**config.mk**
```make
export PLATFORM = asap7
export DESIGN_NAME = uart_tx_fifo
export DESIGN_NICKNAME = d
export VERILOG_FILES = /design/src/rtl/uart_pkg.sv /design/src/rtl/byte_fifo.sv /design/src/rtl/uart_tx_fifo.sv
export SDC_FILE = /design/constraint.sdc
export NUM_CORES = 1
export LEC_CHECK = 0
export BUFFER_PORTS_ARGS = -buffer_cell BUFx2_ASAP7_75t_R
export CAP_MARGIN = 25
export CORE_MARGIN = 1.5
export CORE_UTILIZATION = 57
export CORNER = WC
export CTS_CLUSTER_DIAMETER = 30
export DETAILED_ROUTE_END_ITERATION = 12
export GPL_TIMING_DRIVEN = 0
export PLACE_DENSITY = 0.74
export SETUP_SLACK_MARGIN = 50.0
export SLEW_MARGIN = 5
export SYNTH_ARGS = -nofsm -noshare
export SYNTH_HDL_FRONTEND = slang
export SYNTH_SLANG_ARGS = --single-unit
```
**constraint.sdc**
```tcl
# times in ps, capacitances in fF
create_clock -name clk_i -period 770 [get_ports clk_i]
set_input_delay 38.5 -clock clk_i [delete_from_list [all_inputs] [get_ports clk_i]]
set_output_delay 38.5 -clock clk_i [all_outputs]
set_load 1 [all_outputs]
```
**src/rtl/uart_pkg.sv**
```systemverilog
// Shared constants, FSM state type and bit-time helper for the UART transmit path.
package uart_pkg;

   localparam int BAUD       = 115200;
   localparam int FRAME_BITS = 10;

   typedef enum logic {
      IDLE = 1'b0,
      GAP  = 1'b1
   } state_t;

   function automatic int bit_cycles(input int freq);
      return freq / BAUD + 1;
   endfunction

endpackage

```
**src/rtl/byte_fifo.sv**
```systemverilog
// Byte FIFO with separate occupancy counter and a sticky overflow flag.
module byte_fifo #(
   parameter int DEPTH = 16
) (
   input  logic                       clk_i,
   input  logic                       rstn_i,
   input  logic                       push_i,
   input  logic [7:0]                 data_i,
   input  logic                       pop_i,
   output logic [7:0]                 head_o,
   output logic                       full_o,
   output logic                       empty_o,
   output logic [$clog2(DEPTH+1)-1:0] level_o,
   output logic                       overflow_o
);

   localparam int AW = $clog2(DEPTH);
   localparam int LW = $clog2(DEPTH+1);

   logic [7:0]    r_mem [DEPTH];
   logic [AW-1:0] r_wr_ptr;
   logic [AW-1:0] r_rd_ptr;
   logic [LW-1:0] r_count;
   logic          r_overflow;
   logic          w_push_ok;
   logic          w_pop_ok;

   // Full is judged on the registered count, so a pop cannot make room for a same-cycle push.
   assign full_o     = (r_count == LW'(DEPTH));
   assign empty_o    = (r_count == '0);
   assign level_o    = r_count;
   assign overflow_o = r_overflow;
   assign head_o     = r_mem[r_rd_ptr];
   assign w_push_ok  = push_i & ~full_o;
   assign w_pop_ok   = pop_i & ~empty_o;

   always_ff @(posedge clk_i) begin
      if (w_push_ok) r_mem[r_wr_ptr] <= data_i;
   end

   always_ff @(posedge clk_i or negedge rstn_i) begin
      if (!rstn_i) begin
         r_wr_ptr   <= '0;
         r_rd_ptr   <= '0;
         r_count    <= '0;
         r_overflow <= 1'b0;
      end else begin
         if (w_push_ok) r_wr_ptr <= r_wr_ptr + AW'(1);
         if (w_pop_ok)  r_rd_ptr <= r_rd_ptr + AW'(1);
         if (w_push_ok && !w_pop_ok)      r_count <= r_count + LW'(1);
         else if (!w_push_ok && w_pop_ok) r_count <= r_count - LW'(1);
         if (push_i && full_o) r_overflow <= 1'b1;
      end
   end

endmodule

```
**src/rtl/uart_tx_fifo.sv**
```systemverilog
// Buffers core bytes and strobes them to the UART transmitter one frame time apart.
// Optional UART_TX_FIFO_CRLF_EN inserts a 0x0D frame ahead of every 0x0A.
module uart_tx_fifo
   import uart_pkg::*;
#(
   parameter int FREQ  = 27000000,
   parameter int DEPTH = 16
) (
   input  logic                       clk_i,
   input  logic                       rstn_i,
   input  logic                       push_i,
   input  logic [7:0]                 data_i,
   output logic                       full_o,
   output logic                       empty_o,
   output logic [$clog2(DEPTH+1)-1:0] level_o,
   output logic                       overflow_o,
   output logic                       tx_write_o,
   output logic [7:0]                 tx_data_o,
   output state_t                     dbg_state_o
);

   localparam logic [23:0] GAP_LOAD = 24'(FRAME_BITS * bit_cycles(FREQ) - 1);

   state_t      r_state;
   state_t      w_next_state;
   logic [23:0] r_gap;
   logic        r_tx_write;
   logic [7:0]  r_tx_data;
   logic [7:0]  w_head;
   logic        w_fifo_empty;
   logic        w_fire;
   logic        w_pop;
   logic [7:0]  w_tx_byte;

   byte_fifo #(.DEPTH(DEPTH)) u_fifo (
      .clk_i      (clk_i),
      .rstn_i     (rstn_i),
      .push_i     (push_i),
      .data_i     (data_i),
      .pop_i      (w_pop),
      .head_o     (w_head),
      .full_o     (full_o),
      .empty_o    (w_fifo_empty),
      .level_o    (level_o),
      .overflow_o (overflow_o)
   );

   assign empty_o     = w_fifo_empty;
   assign tx_write_o  = r_tx_write;
   assign tx_data_o   = r_tx_data;
   assign dbg_state_o = r_state;

   always_ff @(posedge clk_i or negedge rstn_i) begin
      if (!rstn_i) r_state <= IDLE;
      else         r_state <= w_next_state;
   end

   // Leaving GAP as the count reaches 0 lets IDLE strobe exactly one frame after the previous strobe.
   always_comb begin
      w_next_state = r_state;
      case (r_state)
         IDLE: if (w_fire) w_next_state = GAP;
         GAP:  if (r_gap <= 24'd1) w_next_state = IDLE;
      endcase
   end

`ifdef UART_TX_FIFO_CRLF_EN
   logic r_cr_sent;

   always_comb begin
      w_fire    = (r_state == IDLE) && !w_fifo_empty;
      w_pop     = w_fire;
      w_tx_byte = w_head;
      if (w_fire && (w_head == 8'h0A) && !r_cr_sent) begin
         w_pop     = 1'b0;
         w_tx_byte = 8'h0D;
      end
   end

   always_ff @(posedge clk_i or negedge rstn_i) begin
      if (!rstn_i)     r_cr_sent <= 1'b0;
      else if (w_fire) r_cr_sent <= !w_pop;
   end
`else
   always_comb begin
      w_fire    = (r_state == IDLE) && !w_fifo_empty;
      w_pop     = w_fire;
      w_tx_byte = w_head;
   end
`endif

   always_ff @(posedge clk_i or negedge rstn_i) begin
      if (!rstn_i) begin
         r_gap      <= '0;
         r_tx_write <= 1'b0;
         r_tx_data  <= '0;
      end else begin
         r_tx_write <= w_fire;
         if (w_fire) begin
            r_tx_data <= w_tx_byte;
            r_gap     <= GAP_LOAD;
         end else if ((r_state == GAP) && (r_gap != '0)) begin
            r_gap <= r_gap - 24'd1;
         end
      end
   end

endmodule

```
**Yosys cells after proc, flatten, opt, wreduce, memory -nomap -nowiden**

Memory sizes are Yosys's and may differ from the RTL's. A register that Yosys moved wholly into a read port is not among the register bits.
Cells that the tools add are included.

- Register bits: 40
- RAM bits: 128
- Output and inout bits: 18
- Logic and storage cells: 42
- Memories: 1

- $add $sub $neg: 5
- Order comparisons: 1
- Equal/unequal tests: 1
- Mux-type cells: 9
- Bitwise gates (word level): 5
- Reduce and logical (&&, ||, !) cells: 13

Memories:

| memory | depth | width | rd ports | clocked after Yosys merged registers in | write ports | RTL line | source |
|---|---|---|---|---|---|---|---|
| u_fifo.r_mem | 16 | 8 | 1 | 1 | 1 | byte_fifo.sv:20 | `logic [7:0] r_mem [DEPTH];` |

Operators with widths:

| operator | number |
|---|---|
| $mux W24 | 2 |
| $le A24 B1 Y1 const B | 1 |
| $reduce_bool A24 Y1 | 1 |
| $sub A24 B1 Y24 const B | 1 |
| $mux W5 | 2 |
| $add A4 B1 Y4 const B | 2 |
| $add A5 B1 Y5 const B | 1 |
| $eq A5 B5 Y1 const B | 1 |
| $logic_and A1 B1 Y1 | 5 |
| $logic_not A5 Y1 | 1 |
| $sub A5 B1 Y5 const B | 1 |
| $logic_not A1 Y1 | 4 |
| $mux W1 | 4 |
| $reduce_bool A2 Y1 | 2 |
| $not A1 Y1 | 3 |
| $and A1 B1 Y1 | 2 |
| $pmux W1 S2 | 1 |

**Logic depth before layout (Yosys ltp)**

Gate-level depths: netlist (run 1).

- Word-level depth: 7
- Depth in mapped cells: 11
- Gate-level depth less buffers: 10

**By module**

Synthesis (run 1) repeated with hierarchy kept, for this count alone.

- Cell total of the unflattened synthesis: 937
- Area, all modules: 126.219 um^2

By module, submodules not included:

| module | instances | cells each | area an instance (um^2) |
|---|---|---|---|
| byte_fifo | 1 | 759 | 99.465 |
| uart_tx_fifo | 1 | 178 | 26.754 |

**Worst setup path before layout (run 1)**

OpenSTA, ideal clock, no wires.

- Path type: reg-to-reg
- From: reg u_fifo.r_count[2] (netlist: u_fifo.level_o[2])
- To: reg u_fifo.r_count[3] (netlist: u_fifo.level_o[3])
- Arrival: 560.8 ps
- Data required time: 735.5 ps
- Slack: 174.8 ps
- Cell stages (with the launch flop): 11
- Buffers on the path: 1
- Period minus slack after synthesis: 595.2 ps
- Cell sequence: DFFASRHQNx1 > AND4x2 > BUFx6f > OA21x2 > AND2x2 > INVx1 > FAx1 > FAx1 > AND4x1 > OR4x1 > XNOR2x2

- Cells in the longest elaborated chain, start to end: 7

RTL lines:

| what | RTL line | source |
|---|---|---|
| start, declared | byte_fifo.sv:23 | `logic [LW-1:0] r_count;` |
| start signal, assigned | byte_fifo.sv:50 | `if (w_push_ok && !w_pop_ok) r_count <= r_count + LW'(1);` |
| start signal, assigned | byte_fifo.sv:51 | `else if (!w_push_ok && w_pop_ok) r_count <= r_count - LW'(1);` |
| branches (longest 7 deep; another with $sub A5 B1 Y5) | n/a |  |

Parallel ways; which one is timed is not known. The select of a mux whose other input is x is not followed.
A chain may end at the register's enable or synchronous reset.

**Worst setup path in the final report (run 1)**

- From: reg r_state (netlist: dbg_state_o)
- To: reg u_fifo.r_count[3] (netlist: u_fifo.level_o[3])

- Cells in the longest elaborated chain, start to end: 6

RTL lines:

| what | RTL line | source |
|---|---|---|
| start, declared | uart_tx_fifo.sv:24 | `state_t r_state;` |
| start signal, assigned | uart_tx_fifo.sv:55 | `else r_state <= w_next_state;` |
| $not A1 Y1 (*) | n/a |  |
| $logic_and A1 B1 Y1 (*) | uart_tx_fifo.sv:86 | `w_fire = (r_state == IDLE) && !w_fifo_empty;` |
| $and A1 B1 Y1 (*) | byte_fifo.sv:35 | `assign w_pop_ok = pop_i & ~empty_o;` |
| $logic_not A1 Y1 | byte_fifo.sv:50 |  |
| $logic_and A1 B1 Y1 | byte_fifo.sv:50 |  |
| $mux W5 or $reduce_bool A2 Y1 (tied branches) | n/a |  |

Every way passes the cells marked *; elsewhere a longest branch is shown, timed or not.

==> out/results.ini, run 1 <==
[worst_setup_path]
crit_fanout=10
cp.arrival_ps=742
r2r-start=dbg_state_o
crit_path_start_kind=flip-flop
r2r_setup_slack_ps=130
path_class=reg2reg
reg2reg_depth=10
endpoint_kind=flip-flop
worstPathRequired_ps=871
r2r_end=u_fifo.level_o[3]

[synth]
yosysTopAreaCell=DFFHQNx1
syn_inst=904
ys_seq_elements=176
synth_top_area_share_pct=30.03
synth.cell_area_um2=124.3
synth-seq-area-share_pct=44.66
synth_ff_type=DFFHQNx1
yosysWarnings=1
ys_top_cells_by_count=AO21x1 (151), DFFHQNx1 (128), NOR2x1 (91)
synth_area_leaders=DFFHQNx1 (30%), DFFASRHQNx1 (15%), AO21x1 (11%)
postSynthAreaPerCell_um2=0.1375
yosysUniqueCellTypes=42
async_flop_share_pct=27.27
synth.most_common_cell=AO21x1

[outcome]
status=finished clean

[floorplan]
die_y_um=17.77
start_util_pct=57.83
fp.dieArea_um2=315.7
rows=54
die_x_um=17.77
io_pins=29
core_um2=214.9

[timing]
fin_setup_tns_ps=0
rsz0062_at_grt=no
fmax_ghz=1.562
relSlewSlack_pct=57.81
setup_viol=0
hold_viol=0
min_period_over_period_pct=83.13
layout_min_cycle_time_ps=640.1
clock_skew_ps=9.000
tightest_slew_ps=135.0
finalMaxSlewViolations=0

[min_path]
holdCritPathClass=in2reg
min-delay-start=data_i[0]
hold_depth=4
holdPathEnd=u_fifo.r_mem[1][0]

[global_route]
grt_util_all_layers_pct=10.20
grt_first_pass_wirelength_um=4119
grt_overflow=0
grt_pass1_vias=7688
grt_max_degree=28

[clocking]
cts_made_buffers=17
clk_pin_slew_worst_paths_ps=29
hold_buffers=23
ctsResizeCount=0
cts_tree=built
clockBufferDepth=2
htreeDepth=4
clockRootBuffer=BUFx4
cts_setup_buffers=0
clock_latency_ps=129
clock-sinks=176

[place]
placed_cells=1088
dp_hpwl_um=1857
port_buffers=28
gp_congestion=0.5792

[layout]
n_antenna_cell=0
fin_cells=1145
drive_above_1_share_pct=32.30
nets=1037
area_growth_pct=13.29

[route]
vias_per_cell=7.548
drtAntennaViolNets=0
firstDrtPassIters=4
wl_per_cell_um=2.337
vias=8643
drcViolationCount=0
drt-initial-drc-count=207
wirelength_um=2676

[flow_run]
drv_cap=0

[pwr]
p_leak_nw=1722
p_per_area_nw_per_um2=6296
irDropWorstVdd_v=0.001994

[metal layers]
layer,routed length (um),GRT usage [%]
M6,0,0
M7,0,0
M3,1360,21.26
M4,242,1.992
M5,42,2.016
M2,1031,24.21
[state kept, by name, indices dropped and copies added (netlist names)]
| name | cells |
|---|---|
| u_fifo.r_mem | 128 |
| r_gap | 24 |
| dbg_state_o | 1 |
| tx_write_o | 1 |
| u_fifo.level_o | 5 |
| tx_data_o | 8 |
| u_fifo.r_rd_ptr | 4 |
| u_fifo.r_wr_ptr | 4 |
| u_fifo.overflow_o | 1 |
[cells by family after synthesis]
logic type | count (synthesis) | share of synthesized area, %
other | 1 | 0.03519
and+or+nand+nor | 307 | 22.44
buffers and inverters | 124 | 7.483
xor gates and xnor gates | 15 | 1.935
DFF | 176 | 44.66
AOI/OAI and AO/OA | 279 | 23.12
adders and majority gates | 2 | 0.3284
[worst max-delay path: stages (launching register included)]
cell and delay (ps):
DFFASRHQNx1 124, INVx1 49, BUFx2 61, OA21x2 45, AND2x2 39, INVx1 21, FAx1 57, FAx1 68
AND4x1 43, OR4x1 61, XNOR2x2 45
[worst max path at each step]
stage / cells past startpoint / startpoint / end
2_1_floorplan: 10 / u_fifo.level_o[2] / u_fifo.level_o[3]
3_3_place_gp: 10 / dbg_state_o / u_fifo.level_o[3]
3_5_place_dp: 10 / dbg_state_o / u_fifo.level_o[3]
4_1_cts: 10 / dbg_state_o / u_fifo.level_o[3]
5_1_grt: 10 / dbg_state_o / u_fifo.level_o[3]
6_report: 10 / dbg_state_o / u_fifo.level_o[3]
[where the power goes]
part / leakage, nW / internal [mW] / switching, mW
registers: 521 / 0.357 / 0.0590
clock network: 110 / 0.0948 / 0.0941
logic: 1090 / 0.162 / 0.118
total: 1720 / 0.614 / 0.271
[placed cells by master (no fill, tap or decap), drive strengths merged, types with 13 or more instances in the layout]
cell         n
XNOR2       13
AND2        75
DFFASRHQN   48
INV         58
AND4        18
OA21        56
BUF        144
AND3        20
NAND2       73
TIEHI       48
AO21       154
NOR2        91
DFFHQN     128
OA211       21
[stage by stage]
stage	utilization (%)	area, um2	hold WS (ps)	setup WS (ps)	total power, mW
2_1_floorplan	-	126.4	10.25	174.8	0.6626
3_3_place_gp	61.21	131.6	87.00	135.0	0.6962
3_5_place_dp	61.36	131.9	55.83	129.8	0.6996
4_1_cts	65.45	140.7	0.9750	131.5	0.8861
5_1_grt	65.52	140.8	1.505	107.1	0.9128
6_report	65.52	140.8	4.508	129.9	0.8867
[cell type report]
class | instances | area, um2
sequential | 176 | 55.52
clock inverter | 13 | 3.193
timing repair buffer | 54 | 4.199
tie | 48 | 2.100
multi-input combinational | 603 | 59.44
clock buffer | 19 | 3.922
fill | 1157 | 74.11
tap | 108 | 3.149
inverter | 53 | 2.362
buffer | 71 | 6.940
Power figures use the tool's default switching activity.
==> run 2: changes to the inputs <==
--- a/config.mk
+++ b/config.mk
@@ -5,6 +5,7 @@
 export SDC_FILE = /design/constraint.sdc
 export NUM_CORES = 1
 export LEC_CHECK = 0
+export ABC_AREA = 1
 export BUFFER_PORTS_ARGS = -buffer_cell BUFx2_ASAP7_75t_R
 export CAP_MARGIN = 25
 export CORE_MARGIN = 1.5
@@ -13,7 +14,7 @@
 export CTS_CLUSTER_DIAMETER = 30
 export DETAILED_ROUTE_END_ITERATION = 12
 export GPL_TIMING_DRIVEN = 0
-export PLACE_DENSITY = 0.74
+export PLACE_DENSITY = 0.77
 export SETUP_SLACK_MARGIN = 50.0
 export SLEW_MARGIN = 5
 export SYNTH_ARGS = -nofsm -noshare
==> constraint.sdc (replaced) <==
# times in ps, capacitances in fF
create_clock -name clk_i -period 530 [get_ports clk_i]
set_input_delay 26.5 -clock clk_i [delete_from_list [all_inputs] [get_ports clk_i]]
set_output_delay 26.5 -clock clk_i [all_outputs]
set_load 1 [all_outputs]
==> out/results.ini, run 2 <==
[floorplan]
fp.dieArea_um2=354.3
start_util_pct=57.79
die_x_um=18.82
core_um2=246.9
io_pins=29
rows=58
die_y_um=18.82

[timing]
layout_min_cycle_time_ps=503.6
timing.hold.ws_ps=13.52
finalMaxSlewViolations=0
fmax_ghz=1.986
tightest_slew_ps=165.6
setup_viol=0
clock_skew_ps=8.685
relSlewSlack_pct=48.24
hold_viol=0
min_period_over_period_pct=95.03
rsz0062_at_grt=yes

[synth]
synth_ff_type=DFFHQNx1
synth.cell_area_um2=142.7
synth_area_leaders=DFFHQNx1 (26%), OAI21x1 (21%), DFFASRHQNx1 (13%)
ys_seq_elements=176
async_flop_share_pct=27.27
synth_top_area_share_pct=26.16
synth.most_common_cell=OAI21x1
syn_inst=1117
ys_top_cells_by_count=OAI21x1 (257), INVx1 (185), AO21x1 (141)
synth-seq-area-share_pct=38.91
yosysWarnings=1
yosysUniqueCellTypes=32
yosysTopAreaCell=DFFHQNx1
postSynthAreaPerCell_um2=0.1277

[clocking]
cts_tree=built
htreeDepth=4
clock_latency_ps=127
clock-sinks=176
clockBufferDepth=2
clockRootBuffer=BUFx4
cts_made_buffers=17
clk_pin_slew_worst_paths_ps=27

[place]
placed_cells=1309
dp_hpwl_um=2241
dpl-instance-area_um2=150.6
gp_congestion=0.5782
port_buffers=28

[worst_setup_path]
cpMaxStageDelayCell=DFFASRHQNx1
r2r_end=u_fifo.level_o[3]
crit_path_start_kind=flip-flop
worstPathRequired_ps=631
endpoint_kind=flip-flop
crit_fanout=3
r2r-start=u_fifo.level_o[2]
cpMostUsedCell=NAND2x2
r2r_setup_slack_ps=26
crit_path_max_incr_delay_ps=102
crit_chain=AND2x4 > NAND3x2 > INVx2 > NAND2x2 > NAND2x2 > NAND2x2 > FAx1 > FAx1 > XOR2x2 > NOR2x1 > AOI21x1 > NAND2x1
path_class=reg2reg
cp.arrival_ps=605
critPathLaunch=u_fifo.level_o[2]
reg2reg_depth=12

[outcome]
status=finished clean

[global_route]
grt_util_all_layers_pct=10.48
grt_pass1_vias=9052
grt_max_degree=28
grt_overflow=0
grt_first_pass_wirelength_um=4780

[route]
vias_per_cell=7.221
drt-initial-drc-count=215
wl_per_cell_um=2.210
vias=10110
wirelength_um=3094
drcViolationCount=0
firstDrtPassIters=4
drtAntennaViolNets=0

[pwr]
p_leak_nw=1746
power.share.clock_pct=14.0
irDropWorstVdd_v=0.005028
p_per_area_nw_per_um2=11790
sw_frac_of_total_pct=41.48
power_mw=1.900
combPwrFrac_pct=52.5
p_seq_share_pct=33.5
p_int_mw=1.110
power.switching_mw=0.7883

[layout]
largest_register_ffs=128
n_antenna_cell=0
drive_above_1_share_pct=21.26
area_growth_pct=12.99
top_register=u_fifo.r_mem
final_common_cell=OAI21x1
nets=1284
regArea_um2=55.52
multiInputGateArea_um2=72.73
design_area_um2=161.2
fin_cells=1400
fillerInstances=1276
mostFrequentLayoutCells=OAI21x1 (257), INVx1 (184), AO21x1 (141), BUFx2 (131), DFFHQNx1 (128)

[min_path]
holdCritPathClass=in2reg
min-delay-start=data_i[5]
hold_depth=5
holdPathEnd=u_fifo.r_mem[15][5]

[flow_run]
drv_cap=0

run 2: cell type report:
| class | instances | share of cell area [%] |
|---|---|---|
| timing repair buffer | 88 | 4.359 |
| sequential | 176 | 34.44 |
| tap | 116 | 2.098 |
| clock inverter | 7 | 0.3527 |
| buffer | 80 | 4.214 |
| multi-input combinational | 672 | 45.11 |
| clock buffer | 25 | 2.984 |
| inverter | 188 | 5.146 |
| tie | 48 | 1.302 |
run 2: cell families (layout without fill, tap and decap cells):
group / after synthesis / count (layout) / synth area share (%)
AO/OA/AOI/OAI: 455 / 455 / 34.74
XOR/XNOR: 15 / 15 / 1.686
adder cells (fa/ha/maj): 2 / 2 / 0.2861
buffers and inverters: 268 / 388 / 10.43
other: 1 / 48 / 0.03065
flip-flops: 176 / 176 / 38.91
AND/OR/NAND/NOR: 200 / 200 / 13.92
run 2: power by group through the flow:
stage                     clock (mW)  sequential [mW]  combinational [mW]
after global placement             0            0.654               0.956
after detailed placement           0            0.655               0.968
after global routing           0.275            0.644                1.05
after CTS                      0.267            0.640               0.991
final                          0.266            0.636               0.999
after floorplan                    0            0.646               0.832
run 2: repair_timing:
item	in CTS	in global routing
resized for setup	6	15
hold buffers	31	0
setup buffers	14	13
hold endpoints to repair	98	0
setup endpoints to repair	142	132
cloned	0	1
pin swaps	8	6
run 2: metrics by stage:
step	setup WS (ps)	util (%)	setup TNS (ps)
after global placement	-49.05	60.87	-115.5
after detailed placement	-56.53	61.01	-127.7
after CTS	24.08	64.63	0
final	26.36	65.29	0
after global routing	5.718	65.29	0
after floorplan	-20.17	-	-23.00
run 2: worst max-delay path by stage:
| stage | to | slack [ps] | depth (start not counted) |
|---|---|---|---|
| finish | u_fifo.level_o[3] | 26 | 12 |
| global route | u_fifo.level_o[3] | 6 | 12 |
| CTS | u_fifo.level_o[3] | 24 | 12 |
| detailed placement | u_fifo.level_o[3] | -57 | 12 |
| global placement | u_fifo.level_o[3] | -49 | 11 |
| floorplan | u_fifo.level_o[3] | -20 | 11 |
run 2: routing by layer:
layer	up-vias	track usage, %	wire [um]
M4	63	2.039	309
M3	563	21.83	1583
M2	5613	24.76	1128
M7	-	0	0
M5	0	2.143	72
M1	3871	-	-
M6	0	0	0
run 2: worst max-delay path, delay by kind of cell, from the launching register on:
kind	cells	cell delay, ps
AO/OA/AOI/OAI	1	18
adder cells (fa/ha/maj)	2	98
XOR/XNOR	1	55
buffers and inverters	1	24
AND/OR/NAND/NOR	7	179
flip-flops	1	102
==> run 3: changes to the inputs <==
==> constraint.sdc (replaced) <==
# times in ps, capacitances in fF
create_clock -name clk_i -period 530 [get_ports clk_i]
set_input_delay 106 -clock clk_i [delete_from_list [all_inputs] [get_ports clk_i]]
set_output_delay 106 -clock clk_i [all_outputs]
set_load 1 [all_outputs]
==> out/results.ini, run 3 (synthesis gave the netlist of run 2 again) <==
[timing]
rsz0062_at_grt=yes
clock_skew_ps=9.293
fin_setup_tns_ps=0
fmax_ghz=1.989
setup_viol=0
relSlewSlack_pct=48.85
tightest_slew_ps=163.7
timing.hold.ws_ps=8.438
worst_slack_ps=27.24
finalMaxSlewViolations=0
min_period_over_period_pct=94.86
layout_min_cycle_time_ps=502.8
hold_viol=0

[pwr]
p_per_area_nw_per_um2=11910
irDropWorstVdd_v=0.004987
combPwrFrac_pct=52.4
p_int_mw=1.107
power.share.clock_pct=14.0
p_leak_nw=1716
p_seq_share_pct=33.5
power.switching_mw=0.7854
sw_frac_of_total_pct=41.46

[worst_setup_path]
path_class=reg2reg
cp.arrival_ps=604
endpoint_kind=flip-flop
crit_fanout=3
worstPathRequired_ps=632
crit_path_start_kind=flip-flop

[route]
firstDrtPassIters=4
drtAntennaViolNets=0
drt-initial-drc-count=190
vias_per_cell=7.193
vias=9862
wirelength_um=3033
wl_per_cell_um=2.212
drcViolationCount=0

[layout]
fillerInstances=1310
mostFrequentLayoutCells=OAI21x1 (257), INVx1 (184), AO21x1 (141), DFFHQNx1 (128), BUFx2 (102)
multiInputGateArea_um2=72.73
area_growth_pct=11.40
final_common_cell=OAI21x1
top_register=u_fifo.r_mem
largest_register_ffs=128
nets=1255
drive_above_1_share_pct=19.44
n_antenna_cell=0
regArea_um2=55.52
design_area_um2=159.0
final_core_utilization_pct=64.38

[clocking]
clockRootBuffer=BUFx4
cts_made_buffers=17
clk_pin_slew_worst_paths_ps=27
clock_latency_ps=127
clock-sinks=176
htreeDepth=4
cts_tree=built
clockBufferDepth=2

[min_path]
holdCritPathClass=in2async

[flow_run]
drv_cap=0

[place]
port_buffers=28
dpl-instance-area_um2=150.6
gp_congestion=0.5782
dp_slack_ps=-56.53
dp_hpwl_um=2241

[global_route]
grt_pass1_vias=8857
grt_overflow=0
grt_first_pass_wirelength_um=4704
grt_max_degree=28
grt_util_all_layers_pct=10.33

[floorplan]
core_um2=246.9
start_util_pct=57.79
io_pins=29
rows=58
die_x_um=18.82
die_y_um=18.82
fp.dieArea_um2=354.3

[outcome]
status=finished clean

## run 3: changes by cell type in the layout (fill, tap and decap cells not counted)
cell,change
BUFx2,-29
BUFx3,+3
BUFx6f,-2
BUFx4f,-1
## run 3: area by class of cell
class | instances | area share, %
timing repair buffer | 59 | 3.008
clock buffer | 25 | 3.027
tap | 116 | 2.128
inverter | 188 | 5.219
clock inverter | 7 | 0.3577
sequential | 176 | 34.93
tie | 48 | 1.321
buffer | 80 | 4.265
multi-input combinational | 672 | 45.75
## run 3: through the flow
| step | std cells | power (mW) |
|---|---|---|
| 4_1_cts | 1356 | 1.894 |
| 5_1_grt | 1371 | 1.961 |
| 6_report | 1371 | 1.894 |
| 3_3_place_gp | 1308 | 1.610 |
| 2_1_floorplan | 1164 | 1.478 |
| 3_5_place_dp | 1309 | 1.623 |
## run 3: power by group through the flow
stage,sequential (mW),clock [mW],combinational (mW)
global route,0.644,0.275,1.04
CTS,0.640,0.267,0.987
detailed placement,0.655,0,0.968
finish,0.635,0.266,0.993
floorplan,0.646,0,0.832
global placement,0.654,0,0.956
## run 3: worst max-delay path, stage by stage (launching register included)
cell and delay, ps:
DFFASRHQNx1 102, AND2x4 42, NAND3x2 25, INVx2 24, NAND2x2 28, NAND2x2 21
NAND2x2 25, FAx1 46, FAx1 51, XOR2x2 55, NOR2x1 22, AOI21x1 17
NAND2x1 17
## run 3: routing by layer
metal | vias up | wire [um] | GRT usage (%)
M1 | 3812 | - | -
M5 | 0 | 69 | 2.121
M6 | 0 | 0 | 0
M4 | 62 | 305 | 2.028
M3 | 531 | 1551 | 21.45
M2 | 5457 | 1106 | 24.50
M7 | - | 0 | 0
## run 3: path summary, 6_finish.rpt
path | start | to | slack (ps) | cells past startpoint
min | rstn_i | r_gap[7] | 8 | 2
max | u_fifo.level_o[2] | u_fifo.level_o[3] | 27 | 12
max reg2reg | u_fifo.level_o[2] | u_fifo.level_o[3] | 27 | 12
min reg2reg | r_gap[7] | r_gap[7] | 89 | 1
min in group clk_i | push_i | u_fifo.overflow_o | 11 | 2
max in group asynchronous | rstn_i | dbg_state_o | 412 | 3
## run 3: what timing repair did
action	4_1_cts	5_1_grt
pin swaps	8	5
cloned	0	0
setup endpoints to repair	144	134
setup buffers	14	15
hold buffers	1	0
gates resized for setup	7	12
hold endpoints to repair	21	0
